File: config.mk
export PLATFORM = ihp-sg13g2
export DESIGN_NAME = dispatch_controller_flat
export DESIGN_NICKNAME = d
export VERILOG_FILES = /design/src/rtl/dispatch_controller_if.sv /design/src/rtl/dispatch_controller.sv /design/src/flat_wrapper.sv
export SDC_FILE = /design/constraint.sdc
export NUM_CORES = 1
export LEC_CHECK = 0
export BUFFER_PORTS_ARGS = -buffer_cell sg13g2_buf_2
export CAP_MARGIN = 20
export CORE_MARGIN = 25
export CORE_UTILIZATION = 40
export DETAILED_ROUTE_END_ITERATION = 6
export PLACE_DENSITY_LB_ADDON = 0.1
export SLEW_MARGIN = 0
export SYNTH_ARGS = -nofsm -noshare
export SYNTH_HDL_FRONTEND = slang
export SYNTH_SLANG_ARGS = --single-unit
File: constraint.sdc
create_clock -name clk -period 1.45 [get_ports clk]
set_input_delay 0 -clock clk [delete_from_list [all_inputs] [get_ports clk]]
set_output_delay 0 -clock clk [all_outputs]
set_load 0.05 [all_outputs]
File: src/rtl/dispatch_controller_if.sv
// dispatch_controller_if
//   Decoder/back-end handshake bundle for the dispatch controller.
//   master : decoder / release sources (drives the decode controls, releases, commit, flush)
//   slave  : dispatch_controller (drives accept/stall, write enables, ROB tag, free counts, creditErr)
//   ROB_DEPTH sizes robTag and robFree. It must match the controller's ROB_DEPTH.
interface dispatch_controller_if #(
    parameter int ROB_DEPTH = 8
);
    localparam int RW = $clog2(ROB_DEPTH);

    logic          instrValid;
    logic          stationRequest;
    logic [1:0]    RSstation;
    logic          robWrite;
    logic          aluRelease;
    logic          brRelease;
    logic          robCommit;
    logic          flush;

    logic          instrAccept;
    logic          stall;
    logic          aluRSWrite;
    logic          brRSWrite;
    logic          robAlloc;
    logic [RW-1:0] robTag;
    logic [3:0]    aluFree;
    logic [3:0]    brFree;
    logic [RW:0]   robFree;
    logic          creditErr;

    modport master (
        output instrValid, stationRequest, RSstation, robWrite,
               aluRelease, brRelease, robCommit, flush,
        input  instrAccept, stall, aluRSWrite, brRSWrite, robAlloc,
               robTag, aluFree, brFree, robFree, creditErr
    );

    modport slave (
        input  instrValid, stationRequest, RSstation, robWrite,
               aluRelease, brRelease, robCommit, flush,
        output instrAccept, stall, aluRSWrite, brRSWrite, robAlloc,
               robTag, aluFree, brFree, robFree, creditErr
    );
endinterface

File: src/rtl/dispatch_controller.sv
// dispatch_controller
//   Credit-based dispatch scheduler. It dispatches one decoded instruction per
//   cycle when its target reservation station (ALU or branch) and a ROB slot
//   are free, and stalls otherwise. A flush empties every resource through a
//   one-cycle RECOVER state.
//   clk    : clock, rising edge
//   resetN : asynchronous active-low reset
//   dif    : dispatch_controller_if.slave. Decode controls, releases, commit
//            and flush come in. Accept, stall, write enables, robTag, free
//            counts and the sticky creditErr go out.
module dispatch_controller #(
    parameter int ALU_RS_DEPTH = 4,
    parameter int BR_RS_DEPTH  = 4,
    parameter int ROB_DEPTH    = 8
) (
    input  logic                  clk,
    input  logic                  resetN,
    dispatch_controller_if.slave  dif
);
    localparam int RW = $clog2(ROB_DEPTH);
    localparam logic [3:0]  ALU_FULL = 4'(ALU_RS_DEPTH);
    localparam logic [3:0]  BR_FULL  = 4'(BR_RS_DEPTH);
    localparam logic [RW:0] ROB_FULL = (RW+1)'(ROB_DEPTH);

    typedef enum logic {RUN = 1'b0, RECOVER = 1'b1} state_t;

    state_t        state_q, state_d;
    logic [3:0]    alu_free_q, alu_free_d;
    logic [3:0]    br_free_q, br_free_d;
    logic [RW:0]   rob_free_q, rob_free_d;
    logic [RW-1:0] head_q, head_d;
    logic [RW-1:0] tail_q, tail_d;
    logic          cerr_q, cerr_d;

    logic dispatch_en;
    logic need_alu, need_br, need_rob, accept;
    logic alu_rel_ok, br_rel_ok, commit_ok, rel_err;

    // FSM: state register
    always_ff @(posedge clk or negedge resetN) begin
        if (!resetN) state_q <= RUN;
        else         state_q <= state_d;
    end

    // FSM: next state. A flush seen in either state (re)enters RECOVER.
    always_comb begin
        state_d = state_q;
        case (state_q)
            RUN:     if (dif.flush) state_d = RECOVER;
            RECOVER: state_d = dif.flush ? RECOVER : RUN;
            default: state_d = RUN;
        endcase
    end

    // FSM: output. Dispatch and credit updates happen only in RUN with no flush.
    always_comb begin
        dispatch_en = (state_q == RUN) && !dif.flush;
    end

    // Dispatch decision uses registered counts only. Releases help next cycle.
    always_comb begin
        need_alu = dif.stationRequest && (dif.RSstation == 2'b00);
        need_br  = dif.stationRequest && (dif.RSstation == 2'b01);
        need_rob = dif.robWrite;
        accept   = dif.instrValid && dispatch_en &&
                   (!need_alu || (alu_free_q != '0)) &&
                   (!need_br  || (br_free_q  != '0)) &&
                   (!need_rob || (rob_free_q != '0));
    end

    assign dif.instrAccept = accept;
    assign dif.stall       = dif.instrValid && !accept;
    assign dif.aluRSWrite  = accept && need_alu;
    assign dif.brRSWrite   = accept && need_br;
    assign dif.robAlloc    = accept && need_rob;
    assign dif.robTag      = tail_q;
    assign dif.aluFree     = alu_free_q;
    assign dif.brFree      = br_free_q;
    assign dif.robFree     = rob_free_q;
    assign dif.creditErr   = cerr_q;

    // A release or commit against an already-full counter is dropped and
    // flagged. This keeps the counters bounded even if the back end misbehaves.
    always_comb begin
        alu_rel_ok = dif.aluRelease && (alu_free_q != ALU_FULL);
        br_rel_ok  = dif.brRelease  && (br_free_q  != BR_FULL);
        commit_ok  = dif.robCommit  && (rob_free_q != ROB_FULL);
        rel_err    = (dif.aluRelease && (alu_free_q == ALU_FULL)) ||
                     (dif.brRelease  && (br_free_q  == BR_FULL))  ||
                     (dif.robCommit  && (rob_free_q == ROB_FULL));
    end

    always_comb begin
        alu_free_d = alu_free_q;
        br_free_d  = br_free_q;
        rob_free_d = rob_free_q;
        head_d     = head_q;
        tail_d     = tail_q;
        cerr_d     = cerr_q;
        if (!dispatch_en) begin
            // Flush cycle or RECOVER: all in-flight work is squashed, so every
            // resource is free again. The ROB restarts at the retire point.
            alu_free_d = ALU_FULL;
            br_free_d  = BR_FULL;
            rob_free_d = ROB_FULL;
            tail_d     = head_q;
        end else begin
            alu_free_d = alu_free_q + 4'(alu_rel_ok) - 4'(dif.aluRSWrite);
            br_free_d  = br_free_q  + 4'(br_rel_ok)  - 4'(dif.brRSWrite);
            rob_free_d = rob_free_q + (RW+1)'(commit_ok) - (RW+1)'(dif.robAlloc);
            // ROB_DEPTH is a power of two, so the pointers wrap by overflow.
            head_d     = head_q + RW'(commit_ok);
            tail_d     = tail_q + RW'(dif.robAlloc);
            cerr_d     = cerr_q || rel_err;
        end
    end

    always_ff @(posedge clk or negedge resetN) begin
        if (!resetN) begin
            alu_free_q <= ALU_FULL;
            br_free_q  <= BR_FULL;
            rob_free_q <= ROB_FULL;
            head_q     <= '0;
            tail_q     <= '0;
            cerr_q     <= 1'b0;
        end else begin
            alu_free_q <= alu_free_d;
            br_free_q  <= br_free_d;
            rob_free_q <= rob_free_d;
            head_q     <= head_d;
            tail_q     <= tail_d;
            cerr_q     <= cerr_d;
        end
    end
endmodule

File: src/flat_wrapper.sv
// flat-port wrapper written by rule: the top's interface ports become plain ports
module dispatch_controller_flat 
#(
    parameter int ALU_RS_DEPTH = 4,
    parameter int BR_RS_DEPTH  = 4,
    parameter int ROB_DEPTH    = 8
)
  (clk, resetN, dif_instrValid, dif_stationRequest, dif_RSstation, dif_robWrite, dif_aluRelease, dif_brRelease, dif_robCommit, dif_flush, dif_instrAccept, dif_stall, dif_aluRSWrite, dif_brRSWrite, dif_robAlloc, dif_robTag, dif_aluFree, dif_brFree, dif_robFree, dif_creditErr);
  dispatch_controller_if #(.ROB_DEPTH(ROB_DEPTH)) dif_i ();
  input  logic clk;
  input  logic resetN;
  input wire logic [$bits(dif_i.instrValid)-1:0] dif_instrValid;
  input wire logic [$bits(dif_i.stationRequest)-1:0] dif_stationRequest;
  input wire logic [$bits(dif_i.RSstation)-1:0] dif_RSstation;
  input wire logic [$bits(dif_i.robWrite)-1:0] dif_robWrite;
  input wire logic [$bits(dif_i.aluRelease)-1:0] dif_aluRelease;
  input wire logic [$bits(dif_i.brRelease)-1:0] dif_brRelease;
  input wire logic [$bits(dif_i.robCommit)-1:0] dif_robCommit;
  input wire logic [$bits(dif_i.flush)-1:0] dif_flush;
  output wire logic [$bits(dif_i.instrAccept)-1:0] dif_instrAccept;
  output wire logic [$bits(dif_i.stall)-1:0] dif_stall;
  output wire logic [$bits(dif_i.aluRSWrite)-1:0] dif_aluRSWrite;
  output wire logic [$bits(dif_i.brRSWrite)-1:0] dif_brRSWrite;
  output wire logic [$bits(dif_i.robAlloc)-1:0] dif_robAlloc;
  output wire logic [$bits(dif_i.robTag)-1:0] dif_robTag;
  output wire logic [$bits(dif_i.aluFree)-1:0] dif_aluFree;
  output wire logic [$bits(dif_i.brFree)-1:0] dif_brFree;
  output wire logic [$bits(dif_i.robFree)-1:0] dif_robFree;
  output wire logic [$bits(dif_i.creditErr)-1:0] dif_creditErr;
  assign dif_i.instrValid = dif_instrValid;
  assign dif_i.stationRequest = dif_stationRequest;
  assign dif_i.RSstation = dif_RSstation;
  assign dif_i.robWrite = dif_robWrite;
  assign dif_i.aluRelease = dif_aluRelease;
  assign dif_i.brRelease = dif_brRelease;
  assign dif_i.robCommit = dif_robCommit;
  assign dif_i.flush = dif_flush;
  assign dif_instrAccept = dif_i.instrAccept;
  assign dif_stall = dif_i.stall;
  assign dif_aluRSWrite = dif_i.aluRSWrite;
  assign dif_brRSWrite = dif_i.brRSWrite;
  assign dif_robAlloc = dif_i.robAlloc;
  assign dif_robTag = dif_i.robTag;
  assign dif_aluFree = dif_i.aluFree;
  assign dif_brFree = dif_i.brFree;
  assign dif_robFree = dif_i.robFree;
  assign dif_creditErr = dif_i.creditErr;
  dispatch_controller #(.ALU_RS_DEPTH(ALU_RS_DEPTH), .BR_RS_DEPTH(BR_RS_DEPTH), .ROB_DEPTH(ROB_DEPTH)) u_core (.clk(clk), .resetN(resetN), .dif(dif_i));
endmodule
File: ihp-sg13g2_excerpts/config.mk
# Some lines of ihp-sg13g2/config.mk
# The design's config.mk overrides what is set with ?=.
export DONT_USE_CELLS += \
sg13g2_lgcp_1 \
sg13g2_sighold \
sg13g2_slgcp_1 \
sg13g2_dfrbp_2
export MIN_ROUTING_LAYER    ?= Metal2
export MAX_ROUTING_LAYER    ?= Metal5
File: ihp-sg13g2_excerpts/tech.lef
# Some lines of ihp-sg13g2/lef/sg13g2_tech.lef
LAYER Metal2
  TYPE ROUTING ;
  DIRECTION VERTICAL ;
  PITCH 0.48 ;
  WIDTH 0.20 ;
END Metal2
LAYER Metal3
  TYPE ROUTING ;
  DIRECTION HORIZONTAL ;
  PITCH 0.42 ;
  WIDTH 0.20 ;
END Metal3
LAYER Metal4
  TYPE ROUTING ;
  DIRECTION VERTICAL ;
  PITCH 0.48 ;
  WIDTH 0.20 ;
END Metal4
LAYER Metal5
  TYPE ROUTING ;
  DIRECTION HORIZONTAL ;
  PITCH 0.42 ;
  WIDTH 0.20 ;
END Metal5
# Some lines of ihp-sg13g2/lef/sg13g2_stdcell.lef
SITE CoreSite
  CLASS CORE ;
  SIZE 0.48 BY 3.78 ;
END CoreSite
File: ihp-sg13g2_excerpts/setRC.tcl
# Some lines of ihp-sg13g2/setRC.tcl
# Resistance in kohm and capacitance in pF, per um of wire. Final timing uses extracted values instead.
set_layer_rc -layer Metal2 -resistance 2.53519E-03 -capacitance 1.69121E-04
set_layer_rc -layer Metal3 -resistance 1.54329E-03 -capacitance 1.82832E-04
set_layer_rc -layer Metal4 -resistance 6.31424E-04 -capacitance 1.66454E-04
set_layer_rc -layer Metal5 -resistance 6.84051E-04 -capacitance 8.57431E-05
set_wire_rc -signal -resistance 2.07259E-03 -capacitance 1.73072E-04
set_wire_rc -clock -resistance 2.48603E-03 -capacitance 1.44812E-04
File: ihp-sg13g2_excerpts/cells.lib
/* Excerpt of the cell library that the flow read, with its values unchanged. It holds, for a
   selection of cell families, the type with the most instances after synthesis of run 1. Some cells
   of the worst setup path after synthesis of run 1 are included. Delay tables are given for some
   arcs of that path, cut to the rows and columns near its slews and loads. Of an arc's conditions,
   only those that set its delay on the path are kept. Further tables are examples, with their first
   few index points only. Other cells, attributes and tables are omitted. */
/* ihp-sg13g2/lib/sg13g2_stdcell_typ_1p20V_25C.lib */
library (sg13g2_stdcell_typ_1p20V_25C) {
  delay_model : table_lookup;
  capacitive_load_unit (1,pf);
  leakage_power_unit : "1pW";
  time_unit : "1ns";
  voltage_unit : "1V";
  nom_temperature : 25;
  nom_voltage : 1.2;
  operating_conditions (sg13g2_stdcell_typ_1p20V_25C) {
    process : 1;
    temperature : 25;
    voltage : 1.2;
  }
  lu_table_template (TIMING_DELAY_7x7ds1) {
    variable_1 : input_net_transition;
    variable_2 : total_output_net_capacitance;
  }
  power_lut_template (passive_POWER_7x1ds1) {
    variable_1 : input_transition_time;
  }
  cell (sg13g2_dfrbpq_1) {
    area : 48.9888;
    cell_leakage_power : 510.516;
    pin (Q) {
      direction : "output";
      function : "IQ";
      timing () {
        related_pin : "CLK";
        timing_sense : non_unate;
        timing_type : rising_edge;
        cell_rise (TIMING_DELAY_7x7ds1) {
          index_1 ("0.0186, 0.0966");
          index_2 ("0.0648, 0.108");
          values ( \
            "0.336742, 0.456284", \
            "0.374646, 0.494267" \
          );
        }
      }
    }
    pin (CLK) {
      direction : "input";
      capacitance : 0.00276968;
      internal_power () {
        rise_power (passive_POWER_7x1ds1) {
          index_1 ("0.0186, 0.0966, 0.174");
          values ( \
            "0.0110468, 0.0106605, 0.0106869" \
          );
        }
      }
    }
    pin (D) {
      direction : "input";
      capacitance : 0.00141962;
    }
    pin (RESET_B) {
      direction : "input";
      capacitance : 0.00508666;
    }
    ff (IQ,IQN) {
      clear : "RESET_B'";
      clocked_on : "CLK";
      next_state : "D";
    }
  }
  cell (sg13g2_mux2_1) {
    area : 18.144;
    cell_leakage_power : 246.339;
    pin (X) {
      direction : "output";
      function : "(!S*A0)+(S*A1)";
      timing () {
        related_pin : "S";
        timing_sense : negative_unate;
        timing_type : combinational;
        when : "(A0 * !A1)";
        cell_rise (TIMING_DELAY_7x7ds1) {
          index_1 ("0.0186, 0.0966");
          index_2 ("0.001, 0.0234, 0.039");
          values ( \
            "0.115562, 0.184804, 0.228487", \
            "0.148863, 0.218209, 0.261906" \
          );
        }
        cell_fall (TIMING_DELAY_7x7ds1) {
          index_1 ("0.6408, 1.263");
          index_2 ("0.001, 0.0234, 0.039");
          values ( \
            "0.268417, 0.334422, 0.370815", \
            "0.330238, 0.396961, 0.433315" \
          );
        }
      }
    }
    pin (A0) {
      direction : "input";
      capacitance : 0.00278055;
    }
    pin (A1) {
      direction : "input";
      capacitance : 0.00288461;
    }
    pin (S) {
      direction : "input";
      capacitance : 0.00505031;
    }
  }
  cell (sg13g2_nand2_1) {
    area : 7.2576;
    cell_leakage_power : 81.2456;
    pin (Y) {
      direction : "output";
      function : "!(A*B)";
    }
    pin (A) {
      direction : "input";
      capacitance : 0.00288593;
    }
    pin (B) {
      direction : "input";
      capacitance : 0.00297812;
    }
  }
  cell (sg13g2_nor2_1) {
    area : 7.2576;
    cell_leakage_power : 82.9235;
    pin (Y) {
      direction : "output";
      function : "!(A+B)";
    }
    pin (A) {
      direction : "input";
      capacitance : 0.00304068;
    }
    pin (B) {
      direction : "input";
      capacitance : 0.00291906;
    }
  }
  cell (sg13g2_nor4_2) {
    area : 21.7728;
    pin (Y) {
      direction : "output";
      function : "!(A+B+C+D)";
      timing () {
        related_pin : "C";
        timing_sense : negative_unate;
        timing_type : combinational;
        cell_rise (TIMING_DELAY_7x7ds1) {
          index_1 ("0.0186, 0.0966");
          index_2 ("0.0468, 0.078, 0.1296, 0.216");
          values ( \
            "0.366506, 0.550948, 0.855455, 1.36546", \
            "0.392629, 0.577629, 0.883228, 1.39341" \
          );
        }
      }
      timing () {
        related_pin : "D";
        timing_sense : negative_unate;
        timing_type : combinational;
        cell_fall (TIMING_DELAY_7x7ds1) {
          index_1 ("0.0186, 0.0966");
          index_2 ("0.001, 0.0468, 0.078");
          values ( \
            "0.023581, 0.0761434, 0.110627", \
            "0.047281, 0.122949, 0.160202" \
          );
        }
      }
    }
    pin (A) {
      direction : "input";
      capacitance : 0.00575888;
    }
    pin (B) {
      direction : "input";
      capacitance : 0.00571716;
    }
    pin (C) {
      direction : "input";
      capacitance : 0.00567206;
    }
    pin (D) {
      direction : "input";
      capacitance : 0.00553397;
    }
  }
  cell (sg13g2_or3_2) {
    area : 14.5152;
    pin (X) {
      direction : "output";
      function : "(A+B+C)";
      timing () {
        related_pin : "B";
        timing_sense : positive_unate;
        timing_type : combinational;
        cell_rise (TIMING_DELAY_7x7ds1) {
          index_1 ("0.174, 0.3294");
          index_2 ("0.001, 0.0468");
          values ( \
            "0.143737, 0.219537", \
            "0.187132, 0.267618" \
          );
        }
      }
    }
    pin (A) {
      direction : "input";
      capacitance : 0.00258569;
    }
    pin (B) {
      direction : "input";
      capacitance : 0.00252154;
    }
    pin (C) {
      direction : "input";
      capacitance : 0.00239671;
    }
  }
}
* The excerpt's cells in the synthesized netlist of run 1
** Cells by type
- dfrbpq_1 :: count 20, total area 979.8 sq um
- nor2_1 :: count 18, total area 130.6 sq um
- mux2_1 :: count 17, total area 308.4 sq um
- nand2_1 :: count 12, total area 87.1 sq um
- nor4_2 :: count 5, total area 108.9 sq um
- or3_2 :: count 1, total area 14.5 sq um
- types not in the excerpt (21) :: count 75, total area 754.8 sq um
- all cells :: count 148, total area 2384.1 sq um

* Slew, load and delay along the worst setup path after synthesis of run 1
No wires, ideal clock.
** Launch
- Kind :: flip-flop to flip-flop
- Launch clock arrival :: 0.0000 ns
** Arc by arc
- dfrbpq_1 :: pins CLK->Q, edges rise->rise, input transition 0.0000 ns, fanout 9, load capacitance 0.0753 pF, arc delay 0.3567 ns, arrival at the output 0.3567 ns
- or3_2 :: pins B->X, edges rise->rise, input transition 0.3110 ns, fanout 3, load capacitance 0.0128 pF, arc delay 0.2025 ns, arrival at the output 0.5592 ns
- nor4_2 :: pins D->Y, edges rise->fall, input transition 0.0503 ns, fanout 4, load capacitance 0.0139 pF, arc delay 0.0506 ns, arrival at the output 0.6098 ns
- nor4_2 :: pins C->Y, edges fall->rise, input transition 0.0824 ns, fanout 9, load capacitance 0.0827 pF, arc delay 0.6005 ns, arrival at the output 1.2103 ns
- mux2_1 :: pins S->X, edges rise->fall, input transition 0.7333 ns, fanout 1, load capacitance 0.0050 pF, arc delay 0.2894 ns, arrival at the output 1.4997 ns
- mux2_1 :: pins S->X, edges fall->rise, input transition 0.0491 ns, fanout 1, load capacitance 0.0014 pF, arc delay 0.1299 ns, arrival at the output 1.6296 ns
** End of the path
- Data arrival time :: 1.6296 ns
- Data required time :: 1.3319 ns
- Slack :: -0.2977 ns

==> results of run 1 <==
-- sequential cells by signal, summed over array words and instances, names as in the netlist --
name                  cells
u_core.dif.robTag         3
u_core.head_q             3
u_core.state_q            1
u_core.dif.brFree         4
u_core.dif.creditErr      1
u_core.dif.aluFree        4
u_core.dif.robFree        4
-- report_power, final --
| part | internal, uW | switching (uW) |
|---|---|---|
| combinational | 80.2 | 127 |
| clock | 135 | 125 |
| sequential | 827 | 43.0 |
| total | 1040 | 295 |
-- cells in the mapped netlist, types with 2 or more instances --
library cell      n  area (um2)
sg13g2_xnor2_1   10         145
sg13g2_or2_1      4        36.3
sg13g2_nor2_1    18         131
sg13g2_mux2_1    17         308
sg13g2_nand3_1    8        72.6
sg13g2_nand3b_1   3        38.1
sg13g2_nor2b_1    3        27.2
sg13g2_a21o_1     2        25.4
sg13g2_nor4_1     5        54.4
sg13g2_nor3_1     3        27.2
sg13g2_dfrbpq_1  20         980
sg13g2_inv_1      6        32.7
sg13g2_and2_1     7        63.5
sg13g2_buf_1      4        29.0
sg13g2_a21oi_1    2        18.1
sg13g2_nor4_2     5         109
sg13g2_nand2_1   12        87.1
sg13g2_o21ai_1    5        45.4
sg13g2_nand2b_1   6        54.4
-- final cells by class --
cell class | instances | area (um2)
clock buffer | 6 | 79.8
timing repair buffer | 40 | 357
sequential | 20 | 996
multi-input combinational | 118 | 1350
inverter | 6 | 34.5
fill | 357 | 2950
-- layer usage --
| layer | global-route usage | wire length, um | up-vias |
|---|---|---|---|
| Metal3 | 0.0672 | 2130 | 23 |
| Metal4 | 0 | 99 | 0 |
| Metal2 | 0.111 | 2600 | 484 |
| Metal1 | - | - | 610 |
| Metal5 | 0 | 0 | - |
-- critical path, stage by stage --
cell,delay (ps)
sg13g2_dlygate4sd3_1,360
sg13g2_buf_2,90
sg13g2_nor2_2,120
sg13g2_nand2_1,170
sg13g2_nor4_2,330
sg13g2_mux2_1,240
sg13g2_mux2_1,130
-- per-stage QoR --
stage,instances,hold WS [ps],power (uW)
after detailed placement,183,116,1090
after global placement,183,115,1080
after floorplan,148,32.2,1010
after global routing,190,16.7,1390
final,190,26.8,1340
after CTS,190,24.6,1350
-- placed cells by master (no fill, tap or decap) --
cell type,n
sg13g2_a21oi_1,2
sg13g2_nor2b_1,3
sg13g2_xor2_1,1
sg13g2_buf_4,5
sg13g2_nand4_1,1
sg13g2_nor4_1,5
sg13g2_and2_1,7
sg13g2_nor2_2,1
sg13g2_and3_2,1
sg13g2_inv_2,1
sg13g2_inv_1,5
sg13g2_dfrbpq_2,9
sg13g2_nor3_1,2
sg13g2_nand2b_1,6
sg13g2_or2_2,1
sg13g2_nor3_2,1
sg13g2_dfrbpq_1,11
sg13g2_or3_2,1
sg13g2_a22oi_1,1
sg13g2_nand3b_1,3
sg13g2_buf_2,32
sg13g2_or2_1,4
sg13g2_o21ai_1,5
sg13g2_nor2_1,18
sg13g2_xnor2_1,10
sg13g2_buf_1,8
sg13g2_dlygate4sd3_1,1
sg13g2_nand2_1,12
sg13g2_nor4_2,5
sg13g2_nand2b_2,1
sg13g2_a21o_1,2
sg13g2_mux2_1,17
sg13g2_nand3_1,8
-- cells by family (layout without fill, tap and decap cells) --
logic type | Yosys count | count (layout) | synth area share
simple gates | 80 | 80 | 0.325
flops | 20 | 20 | 0.411
mux | 17 | 17 | 0.129
xor+xnor | 11 | 11 | 0.0670
compound gates | 10 | 10 | 0.0418
buf+inv | 10 | 52 | 0.0259
-- path summary, 6_finish.rpt --
path                                                   end  slack (ps)  cells after the start
setup / recovery            u_core.dif.brFree[2]$_DFF_PN1_          80                      7
hold / removal                u_core.head_q[2]$_DFFE_PN0P_          30                      1
setup reg to reg            u_core.dif.brFree[2]$_DFF_PN1_         160                      5
hold reg to reg               u_core.head_q[2]$_DFFE_PN0P_         290                      1
max in group asynchronous  u_core.dif.robFree[3]$_DFF_PN1_        1090                      2
min in group clk           u_core.dif.robFree[3]$_DFF_PN1_         120                      5
==> impl_results.md, run 1 <==
* Vias per std cell at slightly below 6
* RSZ-0062 raised after global routing: false
* Max-slew violation count at 0
* Remaining global-route overflow at 0
* Initial cell density of the core at 0.413
* Worst Skew at 5.94 ps
* Final min period at between 1000 and 1500 ps
* Overall die area at 16,200 um2
* Post-CTS resize count at 0
* Worst slew margin relative to its limit at 0.873
* Post-route clock period utilization at 0.943
* Tapcells at 0
* Worst-case clock buffer depth at 2
* Pins over their fanout limit at 0
* Synth-to-layout area growth at 18.2%
* Worst Path Required at 1520 ps
* Number of iterations in the first detailed-routing pass at 4
* Warning count from the yosys run at 1
* Power Dens Cells at 475 nW/um2
* Mean routed wirelength per cell at 25.4 um
* Crit path arrival time at around 1400 ps
* Placed wire-length estimate at 3920 um
* Average footprint of a synthesized cell at 16.1 um2
* FF+latch count, synth at 20
* Synthesized cell area at 2380 um2
* Worst-case setup slack after placement at 184 ps
* Number of placed I/O pins at 32
* Crit Path Class: input pin to flip-flop
* Die boundary width at 127 um
* Reported leakage power at 0.196 uW
* Global-route wire length before repair at 7560 um
* Global routing usage summed across all routing layers at 0.0433
* Final hold violation count at 0
* Achievable Freq at 731 MHz
* Clock latency reported for the late side of the worst-skew pair at about 190 ps
* Count of input and output buffers at 31
* Overall via count from detail_route at around 1,100
* Post-CTS setup repair buffer count at 0
* Remaining design rule violation count at 0
* Chip Height at 127 um
* Total placed instance area at roughly 2700 um2
* Max H-tree Level at 2
* Drt first-iter violations at 50
* Initial antenna violation count at 0
* ANT cells at 0
* Share of the core filled with cells at 0.488
* Number of nets still failing antenna checks after routing at 0
* Sequential element share of the synthesized area at 0.411
* Syn_nets at 159
* Startpoint types: input pin
* Clock sink total at 20
* Result of the run: completed
* Max rail drop VDD at 0.00290 V
* Peak fanout along the critical path at 6
* Core Footprint at 5770 um2
* Worst R2R Start: u_core.state_q$_DFF_PN0_
* Class of the most critical hold timing path: input pin to async pin
* CTS buffer count at 5
* Yosys cell types at 27
* Final setup vio count at 0
* Final worst-path setup slack at ~83 ps
* Setup TNS after final layout at 0 ps
* Buffer type at the clock tree root: sg13g2_buf_4
* Placement row count at 20
* Element type at the critical path end: flip-flop
* Max-Cap Viols at 0
* Final instance area at 2820 um2
* Post-Syn Instances at 148
* Clock edge transition at the registers on the reported setup and hold paths at around 40 ps
* Startpoint of the worst setup timing path: dif_flush
* Tightest Pin Transition at 318 ps
* Hold bufs inserted after CTS at 1
* TritonCTS clock tree: done
* Layout Nets at 202
* Final Routed Wirelength at approximately 4800 um
* Prevailing post-synth register cell: sg13g2_dfrbpq_1
* Maximum number of pins on one net before global-route repair at 9
* Placer congestion estimate at slightly above 0.5
* Number of global-route vias before repair at 1,150
* Fraction of final layout cells with drive strength greater than 1 at 0.305
Power figures use the tool's default switching activity.
==> inputs of run 2 (changes only) <==
--- a/config.mk
+++ b/config.mk
@@ -10,7 +10,6 @@
 export CORE_MARGIN = 25
 export CORE_UTILIZATION = 40
 export DETAILED_ROUTE_END_ITERATION = 6
-export PLACE_DENSITY_LB_ADDON = 0.1
 export SLEW_MARGIN = 0
 export SYNTH_ARGS = -nofsm -noshare
 export SYNTH_HDL_FRONTEND = slang
==> run 2 against run 1 <==
Compared with the run above:
- sequential power is essentially flat
- clock power rose by 3%
- utilization increased by 0.25 points
==> impl_results.md, run 2 (synthesized netlist as in run 1, its figures left out) <==
* Post-layout total power at 1350 uW (+0.55%)
* Number of nets still failing antenna checks after routing at 0 (unchanged)
* Startpoint types: input pin
* Fill cell instance count of the final layout at 361 (+1.1%)
* Synth-to-layout area growth at 18.8%
* Final Routed Wirelength at 4920 um (+2.0%)
* ANT cells at 0 (unchanged)
* Worst-case clock buffer depth at 2 (unchanged)
* Worst slew margin relative to its limit at 0.875 (+0.00179)
* R2R setup slack at 160 ps (about the same)
* Post-route clock period utilization at 0.943 (about the same)
* Reg2reg path depth at 5 (unchanged)
* Clock latency reported for the late side of the worst-skew pair at 190 ps (about the same)
* Fraction of final layout cells with drive strength greater than 1 at 0.302 (-0.00318)
* Peak fanout along the critical path at 7 (+1)
* Core Footprint at 5770 um2 (unchanged)
* Remaining design rule violation count at 0 (unchanged)
* Clock edge transition at the registers on the reported setup and hold paths at 40 ps (about the same)
* Element type at the critical path end: flip-flop
* Placed wire-length estimate at 3970 um (+1.4%)
* Achievable Freq at 731 MHz (about the same)
* Final setup vio count at 0 (unchanged)
* Leading cell types in the layout, fill and taps excluded: sg13g2_buf_2 (32), sg13g2_nor2_1 (18), sg13g2_mux2_1 (17), sg13g2_nand2_1 (12), sg13g2_dfrbpq_1 (11)
* Final min period at 1370 ps (+0.408 ps)
* Vias per std cell at 5.79 (-1.6%)
* Endpoint of the lowest-slack register-to-register path: u_core.dif.aluFree[3]$_DFF_PN0_
* Pins over their fanout limit at 0 (unchanged)
* Max-slew violation count at 0 (unchanged)
* Overall die area at 16,200 um2 (unchanged)
* Buffer type at the clock tree root: sg13g2_buf_4
* Max H-tree Level at 2 (unchanged)
* Crit path arrival time at 1450 ps (about the same)
* Reported leakage power at 0.194 uW (-0.92%)
* Global-route wire length before repair at 7600 um (+0.48%)
* Share of the core filled with cells at 0.491 (+0.00252)
* Number of global-route vias before repair at 1,158 (+0.70%)
* Count of input and output buffers at 31 (unchanged)
* Global routing usage summed across all routing layers at 0.0437 (+0.000318)
* Power Dens Cells at 475 nW/um2 (about the same)
* Die boundary width at 127 um (unchanged)
* Worst Path Required at 1530 ps (about the same)
* Number of placed I/O pins at 32 (unchanged)
* Overall via count from detail_route at 1,111 (-0.54%)
* Clock sink total at 20 (unchanged)
* Final hold violation count at 0 (unchanged)
* Placement row count at 20 (unchanged)
* RSZ-0062 raised after global routing: false
* Layout Nets at 203 (+0.50%)
* Initial cell density of the core at 0.413 (unchanged)
* Max-Cap Viols at 0 (unchanged)
* Result of the run: completed
* Drt first-iter violations at 73 (+46%)
* Mean routed wirelength per cell at 25.6 um (+0.95%)
* Worst Skew at 3.01 ps (-2.94 ps)
* Class of the most critical hold timing path: input pin to async pin
* CTS buffer count at 5 (unchanged)
* Number of iterations in the first detailed-routing pass at 4 (unchanged)
* TritonCTS clock tree: done
* Placer congestion estimate at 0.532 (+3.8%)
* Tightest Pin Transition at 313 ps (-4.49 ps)
* Commonest non-fill, non-tap cell in the layout: sg13g2_buf_2
* Remaining global-route overflow at 0 (unchanged)
* Max rail drop VDD at 0.00407 V (+40%)
* Worst R2R Start: u_core.state_q$_DFF_PN0_
* Chip Height at 127 um (unchanged)
* Initial antenna violation count at 0 (unchanged)
* Crit Path Class: input pin to flip-flop
* Tapcells at 0 (unchanged)
* Maximum number of pins on one net before global-route repair at 9 (unchanged)
* Post-CTS resize count at 0 (unchanged)
## run 2: layer usage
layer / GRT usage / vias to the layer above / wire length [um]
Metal3: 0.0699 / 12 / 2220
Metal4: 0 / 0 / 63
Metal2: 0.109 / 490 / 2640
Metal1: - / 609 / -
Metal5: 0 / - / 0
## run 2: where the power goes
| part | internal, uW | switching [uW] | total (uW) |
|---|---|---|---|
| sequential | 828 | 42.4 | 870 |
| combinational | 80.4 | 126 | 207 |
| clock | 142 | 126 | 268 |
## run 2: per-stage QoR
step           area [um2]  hold WS [ps]  std cells  worst slack, ps  TNS [ps]
2_1_floorplan        2410          32.2        148             -143      -751
5_1_grt              2830          4.60        192             33.1         0
4_1_cts              2820          13.0        191             73.3         0
3_3_place_gp         2720           112        183              238         0
3_5_place_dp         2720           113        183              179         0
6_report             2830          17.8        192             82.5         0
## run 2: timing repair
item                                    in CTS  in global routing
endpoints found under the setup margin       0                  1
setup buffers                                0                  1
endpoints found under the hold margin        1                  0
hold buffers                                 1                  0
## run 2: critical path, stage by stage
cell                  delay [ps]
sg13g2_dlygate4sd3_1         360
sg13g2_buf_2                  90
sg13g2_nor2_2                130
sg13g2_nand2_1               180
sg13g2_nor4_2                330
sg13g2_mux2_1                230
sg13g2_mux2_1                130
## run 2: how the worst max path moves through the flow
stage	startpoint	to	slack, ps
floorplan	u_core.dif.brFree[0]$_DFF_PN0_	u_core.dif.robFree[2]$_DFF_PN0_	-140
global placement	u_core.state_q$_DFF_PN0_	u_core.dif.aluFree[1]$_DFF_PN0_	240
detailed placement	u_core.state_q$_DFF_PN0_	u_core.dif.aluFree[3]$_DFF_PN0_	180
CTS	dif_flush	dif_robAlloc	70
global route	dif_flush	u_core.dif.brFree[3]$_DFF_PN0_	30
finish	dif_flush	u_core.dif.aluFree[3]$_DFF_PN0_	80
## run 2: area by class of cell
cell class | count | area, um2 | share of cell area
Multi-Input combinational cell | 118 | 1350 | 0.477
Sequential cell | 20 | 996 | 0.352
Timing Repair Buffer | 41 | 365 | 0.129
Clock buffer | 7 | 87.1 | 0.0307
Inverter | 6 | 34.5 | 0.0122
